--- src/rtl/noc_pkg.sv ---
// Shared NoC types: merge FSM encoding and default flit geometry.
package noc_pkg;

  localparam int FLIT_WIDTH_DEFAULT = 512;

  typedef enum logic [1:0] {IDLE, LOCK0, LOCK1} merge_state_t;

  typedef struct packed {
    logic                          tail;
    logic [FLIT_WIDTH_DEFAULT-1:0] data;
  } flit_t;

endpackage

--- src/rtl/buffer.sv ---
// Enable register with asynchronous active-low clear.
module Buffer #(
  parameter int WIDTH = 1
) (
  input  logic             clock,
  input  logic             rst_l,
  input  logic             en,
  input  logic [WIDTH-1:0] d,
  output logic [WIDTH-1:0] q
);

  always_ff @(posedge clock or negedge rst_l) begin
    if (!rst_l) begin
      q <= '0;
    end else if (en) begin
      q <= d;
    end
  end

endmodule

--- src/rtl/rr_arb2.sv ---
// Two-way round-robin arbiter; prio names the input that wins a tie.
module rr_arb2 (
  input  logic [1:0] req,
  input  logic       prio,
  output logic       grant,
  output logic       grant_valid
);

  always_comb begin
    grant_valid = |req;
    grant       = prio;
    if (req == 2'b01) begin
      grant = 1'b0;
    end else if (req == 2'b10) begin
      grant = 1'b1;
    end
  end

endmodule

--- src/rtl/flit_merge_2to1.sv ---
// Two-input flit merge: round-robin per packet, lock until tail, one registered output stage.
module flit_merge_2to1
  import noc_pkg::*;
#(
  parameter int BIT_WIDTH = FLIT_WIDTH_DEFAULT
) (
  input  logic                     clock,
  input  logic                     rst_l,
  input  logic [1:0]               in_valid,
  input  logic [1:0][BIT_WIDTH-1:0] in_data,
  input  logic [1:0]               in_tail,
  output logic [1:0]               in_ready,
  output logic                     out_valid,
  output logic [BIT_WIDTH-1:0]     out_data,
  output logic                     out_tail,
  input  logic                     out_ready
);

  merge_state_t state, state_next;
  logic         prio, prio_next;
  logic         arb_grant, arb_valid;
  logic         grant, grant_valid;
  logic         space, xfer, sel_tail;

  rr_arb2 u_arb (
    .req         (in_valid),
    .prio        (prio),
    .grant       (arb_grant),
    .grant_valid (arb_valid)
  );

  // A locked packet owns the output regardless of either input's valid.
  always_comb begin
    grant       = 1'b0;
    grant_valid = 1'b0;
    unique case (state)
      IDLE: begin
        grant       = arb_grant;
        grant_valid = arb_valid;
      end
      LOCK0: begin
        grant       = 1'b0;
        grant_valid = 1'b1;
      end
      LOCK1: begin
        grant       = 1'b1;
        grant_valid = 1'b1;
      end
      default: begin
        grant       = 1'b0;
        grant_valid = 1'b0;
      end
    endcase
  end

  assign space       = ~out_valid | out_ready;
  assign in_ready[0] = rst_l & space & grant_valid & ~grant;
  assign in_ready[1] = rst_l & space & grant_valid & grant;
  assign xfer        = |(in_valid & in_ready);
  assign sel_tail    = in_tail[grant];

  always_comb begin
    state_next = state;
    prio_next  = prio;
    if (xfer) begin
      if (sel_tail) begin
        state_next = IDLE;
        prio_next  = ~grant;
      end else begin
        state_next = grant ? LOCK1 : LOCK0;
      end
    end
  end

  always_ff @(posedge clock or negedge rst_l) begin
    if (!rst_l) begin
      state     <= IDLE;
      prio      <= 1'b0;
      out_valid <= 1'b0;
    end else begin
      state <= state_next;
      prio  <= prio_next;
      if (xfer) begin
        out_valid <= 1'b1;
      end else if (out_ready) begin
        out_valid <= 1'b0;
      end
    end
  end

  Buffer #(
    .WIDTH (BIT_WIDTH + 1)
  ) u_out_reg (
    .clock (clock),
    .rst_l (rst_l),
    .en    (xfer),
    .d     ({sel_tail, in_data[grant]}),
    .q     ({out_tail, out_data})
  );

endmodule
--- config.mk ---
export PLATFORM = ihp-sg13g2
export DESIGN_NAME = flit_merge_2to1
export DESIGN_NICKNAME = d
export VERILOG_FILES = /design/src/rtl/noc_pkg.sv /design/src/rtl/buffer.sv /design/src/rtl/rr_arb2.sv /design/src/rtl/flit_merge_2to1.sv
export SDC_FILE = /design/constraint.sdc
export NUM_CORES = 1
export LEC_CHECK = 0
export BUFFER_PORTS_ARGS = -buffer_cell sg13g2_buf_2
export CAP_MARGIN = 0
export CORE_AREA = 17 17 511 514
export DETAILED_ROUTE_END_ITERATION = 8
export DIE_AREA = 0 0 528 531
export GPL_TIMING_DRIVEN = 0
export PLACE_DENSITY = 0.5
export RECOVER_POWER = 25
export SKIP_CTS_REPAIR_TIMING = 1
export SLEW_MARGIN = 20
export SYNTH_ARGS = -nofsm -noshare
export SYNTH_HDL_FRONTEND = slang
export SYNTH_SLANG_ARGS = --single-unit
--- constraint.sdc ---
create_clock -name clock -period 2.45 [get_ports clock]
set_input_delay 0.245 -clock clock [delete_from_list [all_inputs] [get_ports clock]]
set_output_delay 0.245 -clock clock [all_outputs]
set_load 0.01 [all_outputs]
* After elaboration in Yosys (flattened, before gate mapping)
Index checks and enable logic that the tools add are counted.
** Word-level totals
- Bits in registers :: 517
- Input port bits :: 1031
** Cells by class
- $lt $le $gt $ge :: 1
- Equality and inequality tests :: 4
- Muxes and demuxes :: 12
- Bitwise gates (word level) :: 8
- Reduce and logical (&&, ||, !) cells :: 6
** Operators by type and width (count)
- 2-to-1 mux 512 bit :: 2
- 2-to-1 mux 1 bit :: 6
- OR reduction 2 bit :: 3
- AND 1 bit :: 4
- equality test 2 x 1 -> 1 bit (second input constant) :: 2
- equality test 2 bit (second input constant) :: 2
- 2-to-1 mux 2 bit :: 2
- case mux 1 bit (2 select lines) :: 2
- AND 2 bit :: 1
- zero test 2 bit :: 1
- less-than comparator 1 x 2 -> 1 bit (second input constant) :: 1
- inverter 1 bit :: 2
- AND reduction 2 bit :: 1
- nonzero test 2 bit :: 1
- OR 1 bit :: 1

* Longest topological paths before layout
Gate-level depths: netlist of the first run.
- Depth after elaboration :: 9
- Gate-level depth with buffers :: 10
- Mapped depth without buffers :: 5

* Hierarchy
A second synthesis of the first run with hierarchy kept.
** Unflattened totals
- Cell total of the unflattened synthesis :: 1694
- Area, all modules :: 48137.8 um2
** By module, submodules not included
- Buffer :: instances 1, cells an instance 1083, area each 36937.6 um2, seq. area each 25131.3 um2
- flit_merge_2to1 :: instances 1, cells an instance 607, area each 11160.3 um2, seq. area each 196.0 um2
- rr_arb2 :: instances 1, cells an instance 4, area each 39.9 um2, seq. area each 0.0 um2

* Worst setup path after synthesis of the first run
Ideal clock, no wire load.
- Path kind :: reg-to-reg
- Start point :: register state[1]
- End point :: register u_out_reg.q[248]
- Library setup time :: 0.126 ns
- Arrival time :: 0.999 ns
- Required time :: 2.324 ns
- Slack :: 1.325 ns
- Cell stages (with the launch flop) :: 11
- Path buffers :: 5
- Period minus slack after synthesis :: 1.125 ns
- Cells stage by stage :: dfrbpq_1 > buf_8 > nand2b_2 > o21ai_1 > nand2b_1 > buf_8 > buf_16 > buf_16 > buf_16 > nand2_2 > a22oi_1
** On the way
- Cells in the longest elaborated chain, start to end :: 7
** Ends and longest elaborated chain
- from (decl) :: RTL line flit_merge_2to1.sv:19 : merge_state_t state, state_next;
- from (signal assigned) :: RTL line flit_merge_2to1.sv:81 : state <= state_next;
- equality test 2 bit or equality test 2 x 1 -> 1 bit (tied branches) :: RTL line flit_merge_2to1.sv:36 : unique case (state)
- OR reduction 2 bit (no line)
- case mux 1 bit (2 select lines) :: RTL line flit_merge_2to1.sv:36
- AND 1 bit :: RTL line flit_merge_2to1.sv:57, flit_merge_2to1.sv:58
- AND 1 bit (on tied branches) :: RTL line flit_merge_2to1.sv:57, flit_merge_2to1.sv:58
- AND 2 bit :: RTL line flit_merge_2to1.sv:59 : assign xfer = |(in_valid & in_ready);
- OR reduction 2 bit :: RTL line flit_merge_2to1.sv:59
- to (signal assigned) :: RTL line buffer.sv:14 : q <= '0;
- to (signal assigned) :: RTL line buffer.sv:16 : q <= d;
- to (decl) :: RTL line buffer.sv:9 : output logic [WIDTH-1:0] q
Parallel ways exist; a longest one is shown, timed or not. The select of a mux whose other input is x is not followed.
A chain may end at the register's enable or synchronous reset.

* Worst setup path in the final report of the first run
- Start point :: input port rst_l
- End point :: register u_out_reg.q[139]
** On the way
- Cells in the longest elaborated chain, start to end :: 5
** Ends and longest elaborated chain
- from (decl) :: RTL line flit_merge_2to1.sv:8 : input logic rst_l,
- AND 1 bit * (2 in a row) :: RTL line flit_merge_2to1.sv:57, flit_merge_2to1.sv:58
- AND 1 bit (on tied branches) :: RTL line flit_merge_2to1.sv:57, flit_merge_2to1.sv:58
- AND 2 bit * :: RTL line flit_merge_2to1.sv:59
- OR reduction 2 bit * :: RTL line flit_merge_2to1.sv:59
Mark *: on every way between the ends. The rest lies on a longest branch, timed or not.

==> results summary, run 1 <==
The max-fanout violation count came out at 1. The later-pin clock latency in the skew report came out at 0.36 ns. The cell area after synthesis is roughly 47,000 µm². The startpoint identified for the worst register-to-register timing path is state[1]$_DFFE_PN0P_. The number of detailed-routing iterations run before antenna repair is 5. The DRC violation count after routing is 0. The total congestion overflow came out at 0. Summing over every cut layer, the via total after detailed routing is 33,343.

The routed length per instance came out at 52.4 µm. Wire segments on Metal4 add up to 15.3 mm in the final route. The delay contributed by the slowest stage of the critical path came out at 0.40 ns. TritonCTS built the clock tree. The post-synth net total is slightly below 4,000. The maximum operating frequency is 427 MHz.

The transition time at the pin with the least slew margin came out at 0.594 ns. The count of nets left with antenna violations once routing finished came out at 0. The slowest stage of the critical path is the dlygate4sd3_1 cell. The cell type group with the largest total delay on the critical path is buffers and inverters. The number of placed I/O pins came out at 1,547. The aggregate global-route resource usage is around 12%. Data arrives at the worst endpoint at 2.58 ns. The area of the core region came out at 242,000 µm². In this run the tightest slew margin relative to its limit is 76.3%. For this block, the routed nets add up to ~280 mm of wire. The final critical-path required period came out at between 2 and 2.5 ns.

The flow ran to the end, but the final reports show violations. In this run the most critical hold path is launched from in_data[38]. The final layout net count came out at 6,451.

The gate count after technology mapping came out at 2,833. The iteration-0 DRC count of the detailed router came out at 2,919. The well tap count is 0. The final number of max-transition violations came to 0. From left edge to right edge, the die measures around 530 µm. The power density relative to cell area is 612 nW/µm². The top fanout value on the critical path came out at 8.

The fraction of the cycle the final worst path needs is between 90 and 100%. The final design instance area without fill came out at approximately 78,000 µm². The worst-case reg-to-reg path depth came out at 12. The cell area after placement is 63,300 µm².

Tracing the worst setup path back leads to its startpoint at rst_l. The number of buffers inserted during clock tree synthesis came out at 82. Entering global routing, the biggest net connects 17 pins. Across the VDD grid, the largest voltage drop is 22,600 µV. Ranked by total cell area, the synthesized netlist is headed by dfrbpq_1, a22oi_1, a21oi_1. The vertical die dimension came out at 531 µm.

The top cell type's share of synthesized area came out at 53.9%. Setup slack on the worst reg-to-reg path comes out at 0.19 ns. The placed wire-length estimate is ~240 mm.

Following the worst setup path forward leads to its endpoint at u_out_reg.q[139]$_DFFE_PN0P_. The critical path goes through buf_2 -> buf_4 -> buf_1 -> nand2_1 -> a21o_1 -> buf_4 -> buf_2 -> buf_1 -> buf_2 -> buf_1 -> a21oi_1 -> a22oi_1 -> dlygate4sd3_1. The initial antenna violation count came out at 12. The row count came out at 130. The number of buffer cells added on primary ports is 1,545. The first global-routing pass estimated 347 mm of wire. For the worst setup path, the data required time is 2.68 ns. The routability congestion estimate from global placement is between 0.6 and 0.7. The count of filler cells inserted in the layout is between 15,000 and 20,000. The H-tree depth is 4. In the layout the commonest cells are buf_2, dlygate4sd3_1, inv_1, dfrbpq_1, a22oi_1.

The clock net in this run drives a total of 517 sinks. After clock tree synthesis, the clock-pin slew on the worst setup and hold paths is 0.03 ns. The vias per cell is around 6.1. For this design the static power due to leakage is about 11,000 nW.

The sort of element at the end of the critical path is a flip-flop. The clock passes through at most 3 buffers. The worst clock skew came out at 0.0126 ns.

The worst setup path is launched from an input pin. The final reports fail on fanout limit. The largest total area in the synthesized netlist belongs to dfrbpq_1.

The area added between synthesis and finish is 65.8%. The layout cell share with drive strength beyond 1 is between 30% and 40%. The number of unique standard cell types used by synthesis is 19.

The class of the worst hold path is input pin to flip-flop. The count of yosys warnings during synthesis came out at 1. The floorplan step defined a die boundary enclosing 280,000 µm².

The final total negative setup slack is 0 ns. The number of setup violations in the final report is 0. By startpoint and endpoint, the worst setup path is classified as input pin to flip-flop. The sequential cell area fraction in the yosys report came out at 53.9%.

The buffer and inverter count on the worst path is 9. The synthesized area divided by synthesized cell count is 16.6 µm². The root buffer cell chosen for the clock tree is buf_16. Leaving out fill and tap cells, the most frequent cell in the layout is buf_2. The critical path crosses 13 cells after its start point. The initial cell density of the core came out at 19.4%. The count of state elements after synthesis came out at around 520.

The end of the worst register-to-register path is u_out_reg.q[102]$_DFFE_PN0P_. In the final routing, the length of wire on Metal2 measures 125 mm. The max-cap violation count came out at 0. The amount of wire on Metal3 after detailed routing came out at 144 mm.

The via count of the first global-routing pass came out at between 30,000 and 40,000. The final count of hold timing violations came out at 0.
-- cells by family (layout without fill, tap and decap cells) --
| logic type | count (synthesis) | after routing | synth area share (%) |
|---|---|---|---|
| compound gates | 1036 | 1036 | 22.0 |
| buf+inv | 750 | 3351 | 14.3 |
| simple gates | 530 | 530 | 9.80 |
| flops | 517 | 517 | 53.9 |
| other cells | 0 | 1 | 0 |
-- per-layer routing --
metal   vias up  part of all wire (%)  track usage [%]
Metal5        -                  0.37           0.0227
Metal4       84                   5.4            0.705
Metal3     1597                    50             22.7
Metal2    16517                    44             25.3
Metal1    15145                     -                -
-- through the flow --
step	power (mW)	hold WS, ns	instances	util [%]	setup slack, ns
floorplan	27.1	0.298	2833	-	1.33
global placement	37.2	0.285	4378	25.2	-5.72
detailed placement	38.1	0.286	4692	26.1	-0.911
CTS	47.0	-0.0769	4790	27.9	-0.623
global route	49.8	-0.00623	5435	32.2	-0.00832
finish	47.7	0.0933	5435	32.2	0.109
-- cells in the mapped netlist, drive strengths merged --
master / count
nand2: 518
dfrbpq: 517
inv: 517
a21oi: 516
a22oi: 513
buf: 233
nand2b: 6
a21o: 3
nor3: 3
o21ai: 3
nand3b: 2
a221oi: 1
nor2b: 1
-- worst register-to-register path, delay by kind of cell, from the launching register on --
kind / cells / stage delay (ns)
AOI/OAI and AO/OA: 3 / 0.23
buffers and inverters: 7 / 1.52
DFF: 1 / 0.18
and+or+nand+nor: 2 / 0.19
-- power breakdown --
group          internal (mW)  switching [mW]
Clock                   5.78            3.08
Combinational           8.21            11.8
Sequential              16.8            1.95
-- sequential cells by signal (all words and copies together) (netlist names) --
name         count
u_out_reg.q    513
out_valid        1
prio             1
state            2
-- worst min-delay path by stage --
stage                                        end  depth (start not counted)  slack (ns)
finish               u_out_reg.q[38]$_DFFE_PN0P_                          3        0.09
global route        u_out_reg.q[508]$_DFFE_PN0P_                          3      -0.006
CTS                 u_out_reg.q[179]$_DFFE_PN0P_                          3       -0.08
detailed placement  u_out_reg.q[431]$_DFFE_PN0P_                          2        0.29
global placement    u_out_reg.q[223]$_DFFE_PN0P_                          2        0.28
floorplan           u_out_reg.q[248]$_DFFE_PN0P_                          2        0.30
-- final cells by class --
class	count	area (µm²)	share of cell area, %
repair buffers	2503	26500	34.0
flip-flops and latches	517	25300	32.5
multi-input cells	1566	15000	19.2
clock buffers	98	4420	5.67
plain buffers	233	3930	5.04
inverters	517	2810	3.61
diodes	1	5.44	0.00698
No activity file was read; power rests on OpenSTA's default activity.
==> run 2: changes to the inputs <==
--- a/config.mk
+++ b/config.mk
@@ -5,13 +5,14 @@
 export SDC_FILE = /design/constraint.sdc
 export NUM_CORES = 1
 export LEC_CHECK = 0
+export ABC_AREA = 1
 export BUFFER_PORTS_ARGS = -buffer_cell sg13g2_buf_2
 export CAP_MARGIN = 0
-export CORE_AREA = 17 17 511 514
+export CORE_AREA = 17 17 517 520
 export DETAILED_ROUTE_END_ITERATION = 8
-export DIE_AREA = 0 0 528 531
+export DIE_AREA = 0 0 534 537
 export GPL_TIMING_DRIVEN = 0
-export PLACE_DENSITY = 0.5
+export PLACE_DENSITY = 0.51
 export RECOVER_POWER = 25
 export SKIP_CTS_REPAIR_TIMING = 1
 export SLEW_MARGIN = 20
==> results summary, run 2 <==
The initial cell density of the core is 20.5% (+1.1 points). Leaving out fill and tap cells, the most frequent cell in the layout is buf_2. The largest net degree at the start of global routing came out at 17 (unchanged).

The critical path data required time is 2.67 ns (about the same). The detailed-route via count came out at 29,448 (-12%). The final number of max-transition violations was 0 (unchanged). The amount of wire on Metal3 after detailed routing was 139 mm (-3.5%). The layout cell share with drive strength beyond 1 is 46.5% (+12 points). The checks that failed: fanout limit.

The worst endpoint data arrival time was 2.53 ns (-0.05 ns). The routed length per instance came out at 53.2 µm (+1.6%). The final layout net count is 5,847 (-9.4%). The transition time at the pin with the least slew margin came out at 0.557 ns (-0.0373 ns).

The remaining antenna violation count after routing came out at 0 (unchanged). The final core utilization came out at 28.9% (-3.2 points). Setup repair after global routing left no endpoint under its margin. The die boundary width is 534 µm (+1.1%). The count of state elements after synthesis came out at 517 (unchanged).

The critical setup path kind is input pin to flip-flop. The sequential cell area fraction in the yosys report came out at 49.6% (-4.3 points). The CTS clock-pin slew for the worst setup and hold paths is 0.03 ns (about the same). The most repeated cell in the gate-level netlist after synthesis is dfrbpq_1. The wire length of the first global-routing pass came out at 329 mm (-5.0%).

Walking the worst path, the cells encountered are dlygate4sd3_1 -> buf_2 -> nand2_1 -> nand2_2 -> nand2_2 -> buf_8 -> nand3_1 -> nand2_2 -> buf_8 -> buf_16 -> buf_4 -> buf_16 -> buf_4 -> buf_16 -> buf_1 -> a21oi_2. The via count of the first global-routing pass was 30,685 (-0.12%). The Metal2 wire length is 111 mm (-11%). The flip-flop cell with the highest count after synthesis is dfrbpq_1. The final total negative setup slack is 0 ns (unchanged). The number of clock sinks came out at 517 (unchanged). The largest registers in the layout are u_out_reg.q (513), state (2).

The total congestion overflow is 0 (unchanged). The cell area after synthesis came out at 51,000 µm² (+8.5%). The register cell area after layout is 25,300 µm² (unchanged). The reg-to-reg setup timing slack is 0.16 ns (-0.03 ns). In the layout the commonest cells are buf_2, dfrbpq_1, nor2_1, nand2b_1, o21ai_1. The final critical-path required period is 2.31 ns (-0.0292 ns).

The max-cap violation count came out at 0 (unchanged). The DRC violation count after routing came out at 0 (unchanged). The total power consumption of the routed design came to 47.0 mW (-1.5%). The post-synth net total came out at 3,865 (+0.026%). The number of setup violations in the final report is 0 (unchanged). The vertical die dimension came out at 537 µm (+1.1%).

The aggregate global-route resource usage is 11.1% (-1.0 points). The max-fanout violation count was 1 (unchanged). After synthesis, the cell types taking the most area are dfrbpq_1, a21oi_2, nand2b_1. The clock tree from TritonCTS is done. The initial antenna violation count came to 7 (-5). The row count came out at 132 (+1.5%). The worst relative slew slack came out at 77.8% (+1.5 points). The highest-delay cell along the critical path is dlygate4sd3_1. The number of cells on the worst hold path came out at 3 (unchanged).

The largest buffer count on any clock path was 3 (unchanged). The worst-case reg-to-reg path depth is 15 (+3). The min-delay analysis places its worst path in the category input pin to flip-flop.

The worst hold path terminates at u_out_reg.q[280]$_DFFE_PN0P_. The iteration-0 DRC count of the detailed router is 2,141 (-27%). The type of element launching the critical path is an input pin.

The worst setup slack after layout came out at 0.138 ns (+0.0292 ns). In the synthesized netlist, the cells that appear most often are dfrbpq_1, nor2_1, nand2b_1, o21ai_1, a21oi_2. The routability congestion estimate from global placement is 0.688 (-1.5%).

The multi-input combinational cell area is 20,600 µm² (+38%). The area of the core region is 249,000 µm² (+2.8%). The H-tree depth came out at 4 (unchanged). The top cell type's share of synthesized area is 49.6% (-4.3 points). The count of filler cells inserted in the layout came to 16,932 (+6.1%). The number of unique standard cell types used by synthesis is 20 (+1). The area growth from synthesis to layout is 41.4%. The number of placed I/O pins is 1,547 (unchanged). Routed signal wires occupy layers up through Metal5. The post-detailed-routing wire length is 257 mm (-9.7%).

The delay contributed by the slowest stage of the critical path is 0.39 ns (about the same). The number of buffers inserted during clock tree synthesis came to 82 (unchanged). The startpoint identified for the worst hold timing path is in_data[280]. The post-route worst hold slack came out at 0.141 ns (+0.0481 ns). The leakage power is 11,600 nW (+6.2%). The die outline area is 287,000 µm² (+2.3%). The count of yosys warnings during synthesis is 1 (unchanged). The top fanout value on the critical path is 8 (unchanged). The final count of hold timing violations came out at 0 (unchanged). The worst voltage drop across the vdd grid was 13,300 µV (-41%).

The power density relative to cell area is 651 nW/µm² (+6.5%). The flow ran to the end, but the final reports show violations. The later-pin clock latency in the skew report is 0.36 ns (about the same). The sort of element at the end of the critical path is a flip-flop. The vias per cell came to 6.10 (-0.64%). The placed wire-length estimate came out at 227 mm (-6.9%). The number of buffer cells added on primary ports is 1,546 (+0.065%). The well tap count was 0 (unchanged).

The fraction of the cycle the final worst path needs is 94.4% (-1.2 points). The maximum operating frequency is 432 MHz (+1.3%). The routed length on Metal4 is 6.21 mm (-59%). The worst register-to-register path ends at u_out_reg.q[224]$_DFFE_PN0P_.

The number of detailed-routing iterations run before antenna repair is 6 (+1). The library cell used as clock root buffer is buf_16. Ranked by flip-flop count, first place goes to u_out_reg.q. The pre-CTS setup slack is -1.65 ns (-0.734 ns).

The gate count after technology mapping came out at 2,834 (+0.035%). The synthesized area divided by synthesized cell count is 18.0 µm² (+8.5%). The critical register-to-register path startpoint is prio$_DFFE_PN0P_.

The biggest area contributor in the post-synthesis netlist is dfrbpq_1. The flip-flop count of the largest register, all copies and words added is 513 (unchanged). The worst clock skew is 0.0122 ns (-0.000372 ns).
## run 2: cell type report
type	count	area share (%)
antenna	1	0.00754
buffer	231	6.97
clock buffer	98	6.13
inverter	6	0.0528
multi-input combinational	2080	28.6
sequential	517	35.1
timing repair buffer	1898	23.1
## run 2: stage by stage
stage | std cells | cell area (µm²)
after CTS | 4791 | 71800
after global placement | 4380 | 65100
after global routing | 4830 | 72200
final | 4831 | 72200
after detailed placement | 4693 | 67300
after floorplan | 2834 | 51000
## run 2: worst max-delay path by stage
stage,from,end,slack (ns),cells after the start
2_1_floorplan,in_valid[1],u_out_reg.q[0]$_DFFE_PN0P_,1.26,12
5_1_grt,prio$_DFFE_PN0P_,u_out_reg.q[343]$_DFFE_PN0P_,0.002,15
4_1_cts,rst_l,u_out_reg.q[283]$_DFFE_PN0P_,-1.16,15
3_3_place_gp,rst_l,u_out_reg.q[422]$_DFFE_PN0P_,-5.45,1
3_5_place_dp,rst_l,u_out_reg.q[283]$_DFFE_PN0P_,-1.65,15
6_report,in_valid[0],u_out_reg.q[224]$_DFFE_PN0P_,0.14,16
## run 2: cell families (layout without fill, tap and decap cells)
| kind of cell | Yosys count | count (layout) | share of synthesized area, % |
|---|---|---|---|
| other cells | 0 | 1 | 0 |
| buf+inv | 237 | 2233 | 9.93 |
| simple gates | 1051 | 1051 | 16.8 |
| flops | 517 | 517 | 49.6 |
| compound gates | 1029 | 1029 | 23.6 |
## run 2: report_power, final
group | total [mW] | switching [mW] | internal [mW]
Sequential | 18.2 | 1.67 | 16.6
Combinational | 20.0 | 12.7 | 7.32
Clock | 8.75 | 2.96 | 5.77
Total | 47.0 | 17.3 | 29.6
## run 2: layer usage
| layer | vias to the layer above | track usage, % |
|---|---|---|
| Metal5 | - | 0.0630 |
| Metal3 | 769 | 21.7 |
| Metal1 | 13928 | - |
| Metal4 | 42 | 0.210 |
| Metal2 | 14709 | 22.5 |
## run 2: critical path: cells and delay by family
family	cells	cell delay (ns)
AOI/OAI and AO/OA	1	0.10
and+or+nand+nor	5	0.36
buffers and inverters	10	1.80
==> run 3: changes to the inputs <==
--- a/config.mk
+++ b/config.mk
@@ -14,6 +14,7 @@
 export GPL_TIMING_DRIVEN = 0
 export PLACE_DENSITY = 0.51
 export RECOVER_POWER = 25
+export SETUP_SLACK_MARGIN = 0.15
 export SKIP_CTS_REPAIR_TIMING = 1
 export SLEW_MARGIN = 20
 export SYNTH_ARGS = -nofsm -noshare
==> results summary, run 3 (synthesis gave the netlist of run 2 again) <==
The proportion of power drawn by the clock network came out at 18.6% (about the same). In this run the most used layer during global routing was Metal2. The CTS clock-pin slew for the worst setup and hold paths is 0.03 ns (about the same). The Metal3 layer usage reported by global route came out at 21.7% (unchanged). The number of detailed-routing iterations run before antenna repair is 5 (-1). The total congestion overflow is 0 (unchanged).

The total power consumption of the routed design is 47.0 mW (about the same). The post-detailed-routing wire length is 257 mm (unchanged). The final design instance area without fill came out at 72,300 µm² (+0.12%).

Leaving out fill and tap cells, the most frequent cell in the layout is buf_2. The final critical-path required period was 2.24 ns (-0.0724 ns). The worst endpoint data arrival time came to 2.47 ns (-0.06 ns). The final count of hold timing violations came to 0 (unchanged). The area of the core region is 249,000 µm² (unchanged). The power density relative to cell area was 651 nW/µm² (about the same). The vias per cell is 6.07 (-0.35%). The well tap count came to 0 (unchanged). The die outline area came to 287,000 µm² (unchanged). The critical path's most frequent cell is buf_16. The vertical die dimension is 537 µm (unchanged).

The Metal4 usage came out at 0.210% (unchanged). The worst clock skew is 0.0117 ns (-0.000512 ns). The largest buffer count on any clock path is 3 (unchanged). Relative to the synthesized area, the layout overhead comes to 41.6%.

The DRC violation count after routing is 0 (unchanged). The largest net degree at the start of global routing was 17 (unchanged). The top cell types in the final layout, fill and taps aside, are buf_2, nor2_1, dfrbpq_1, nand2b_1, o21ai_1. The count of filler cells inserted in the layout came out at 16,931 (-0.0059%). The combinational group share of total power came to 42.6% (about the same). The detailed-route via count is 29,357 (-0.31%). The layout cell share with drive strength beyond 1 came out at 46.9% (+0.43 points).

The switching part of the total power came out at 36.9% (-0.040 points). Broken down by cell family, the worst path's largest delay share belongs to buffers and inverters. The max-cap violation count is 0 (unchanged). The final number of max-transition violations is 0 (unchanged). The number of buffers inserted during clock tree synthesis is 82 (unchanged).

The wire length of the first global-routing pass is 329 mm (unchanged). The switching power total came to 17.3 mW (about the same). The remaining antenna violation count after routing was 0 (unchanged). Setup repair after global routing left no endpoint under its margin. The routability congestion estimate from global placement is 0.688 (unchanged). The flip-flop count of the largest register, all copies and words added is 513 (unchanged). The cell area after placement came out at 67,300 µm² (unchanged). The cell internal power dissipation came to 29.7 mW (+0.14%). The routed length per instance is 53.2 µm (about the same).

The iteration-0 DRC count of the detailed router is 2,160 (+0.89%). The number of setup violations in the final report is 0 (unchanged). The signal on the critical path passes through buf_2 -> buf_1 -> buf_1 -> nand2_1 -> nor2_2 -> nand3_1 -> nand2_2 -> buf_8 -> buf_16 -> buf_4 -> buf_16 -> buf_4 -> buf_16 -> buf_2 -> a21oi_2.

The final reports fail on fanout limit. The aggregate global-route resource usage came out at 11.1% (unchanged). The worst voltage drop across the vdd grid came to 13,400 µV (+0.63%). The register bank with the most flops is u_out_reg.q. The buffer and inverter count on the worst path was 10 (unchanged). The worst setup path is captured at a flip-flop. The transition time at the pin with the least slew margin is 0.509 ns (-0.0485 ns). The library cell used as clock root buffer is buf_16.

The class of the worst hold path is input pin to flip-flop. The placed wire-length estimate came to 227 mm (unchanged). The largest registers in the layout are u_out_reg.q (513), state (2). The worst relative slew slack was 79.7% (+1.9 points).

The later-pin clock latency in the skew report is 0.36 ns (about the same). The slowest stage of the critical path belongs to the cell buf_1. TritonCTS built the clock tree. The critical path data required time came out at 2.68 ns (about the same). The delay contributed by the slowest stage of the critical path came out at 0.25 ns (-0.14 ns). The number of buffer cells added on primary ports was 1,546 (unchanged). The initial cell density of the core is 20.5% (unchanged). The critical path is of the input pin to flip-flop type. The initial antenna violation count is 7 (unchanged).

The H-tree depth is 4 (unchanged). The leakage power was 11,600 nW (about the same). The type of element launching the critical path is an input pin.

The number of clock sinks is 517 (unchanged). The flow ran to the end, but the final reports show violations. The fraction of the cycle the final worst path needs came out at 91.4% (-3.0 points). The number of placed I/O pins came out at 1,547 (unchanged). The maximum operating frequency was 446 MHz (+3.2%). The top fanout value on the critical path came out at 8 (unchanged). The Metal2 capacity usage during global routing came to 22.5% (unchanged).

The sequential power share came out at 38.7% (about the same). The final total negative setup slack is 0 ns (unchanged). The via count of the first global-routing pass came out at 30,685 (unchanged). The row count was 132 (unchanged).

The final layout net count came out at 5,848 (+0.017%). The post-route worst hold slack is 0.141 ns (-0.000141 ns). The die boundary width is 534 µm (unchanged). The max-fanout violation count is 1 (unchanged).
-- run 3: changes by cell type in the layout (fill, tap and decap cells not counted), sizes merged --
cell / before / now
antennanp: 1 / 2
buf: 2191 / 2192
-- run 3: worst paths after layout --
kind / startpoint / to / slack [ns] / cells past startpoint
max: rst_l / u_out_reg.q[360]$_DFFE_PN0P_ / 0.21 / 15
min: in_data[280] / u_out_reg.q[280]$_DFFE_PN0P_ / 0.14 / 3
max reg2reg: prio$_DFFE_PN0P_ / u_out_reg.q[360]$_DFFE_PN0P_ / 0.30 / 15
min reg2reg: u_out_reg.q[512]$_DFFE_PN0P_ / u_out_reg.q[512]$_DFFE_PN0P_ / 0.31 / 2
max in group asynchronous: rst_l / u_out_reg.q[140]$_DFFE_PN0P_ / 0.61 / 7
min in group asynchronous: rst_l / out_valid$_DFFE_PN0P_ / 0.59 / 3
-- run 3: metal layers --
metal,part of all wire [%],up-vias,routed length (µm)
Metal4,2.5,47,6540
Metal3,54,758,138000
Metal1,-,13933,-
Metal2,43,14619,111000
Metal5,0.34,-,883
-- run 3: power groups by stage --
stage                     Combinational (mW)  Clock [mW]  Sequential [mW]
after floorplan                         9.17           0             18.4
after global placement                  19.2           0             18.5
after detailed placement                20.3           0             18.2
after CTS                               20.3        8.77             18.2
after global routing                    21.7        9.10             18.5
final                                   20.1        8.75             18.2
-- run 3: tightest hold or removal path, delay by kind of cell --
family | cells | cell delay (ns)
buf+inv | 1 | 0.05
compound gates | 2 | 0.14
-- run 3: stage by stage --
| stage | instances | setup slack [ns] | utilization, % |
|---|---|---|---|
| 2_1_floorplan | 2834 | 1.26 | - |
| 5_1_grt | 4831 | 0.107 | 29.0 |
| 4_1_cts | 4791 | -1.16 | 28.8 |
| 6_report | 4833 | 0.210 | 29.0 |
| 3_3_place_gp | 4380 | -5.45 | 26.1 |
| 3_5_place_dp | 4693 | -1.65 | 27.0 |
-- run 3: final cells by class --
type / instances / area (µm²) / area share [%]
Sequential cell: 517 / 25300 / 35.1
Multi-Input combinational cell: 2080 / 20600 / 28.6
Timing Repair Buffer: 1899 / 16800 / 23.2
Buffer: 231 / 5030 / 6.96
Clock buffer: 98 / 4420 / 6.12
Inverter: 6 / 38.1 / 0.0527
Antenna cell: 2 / 10.9 / 0.0151
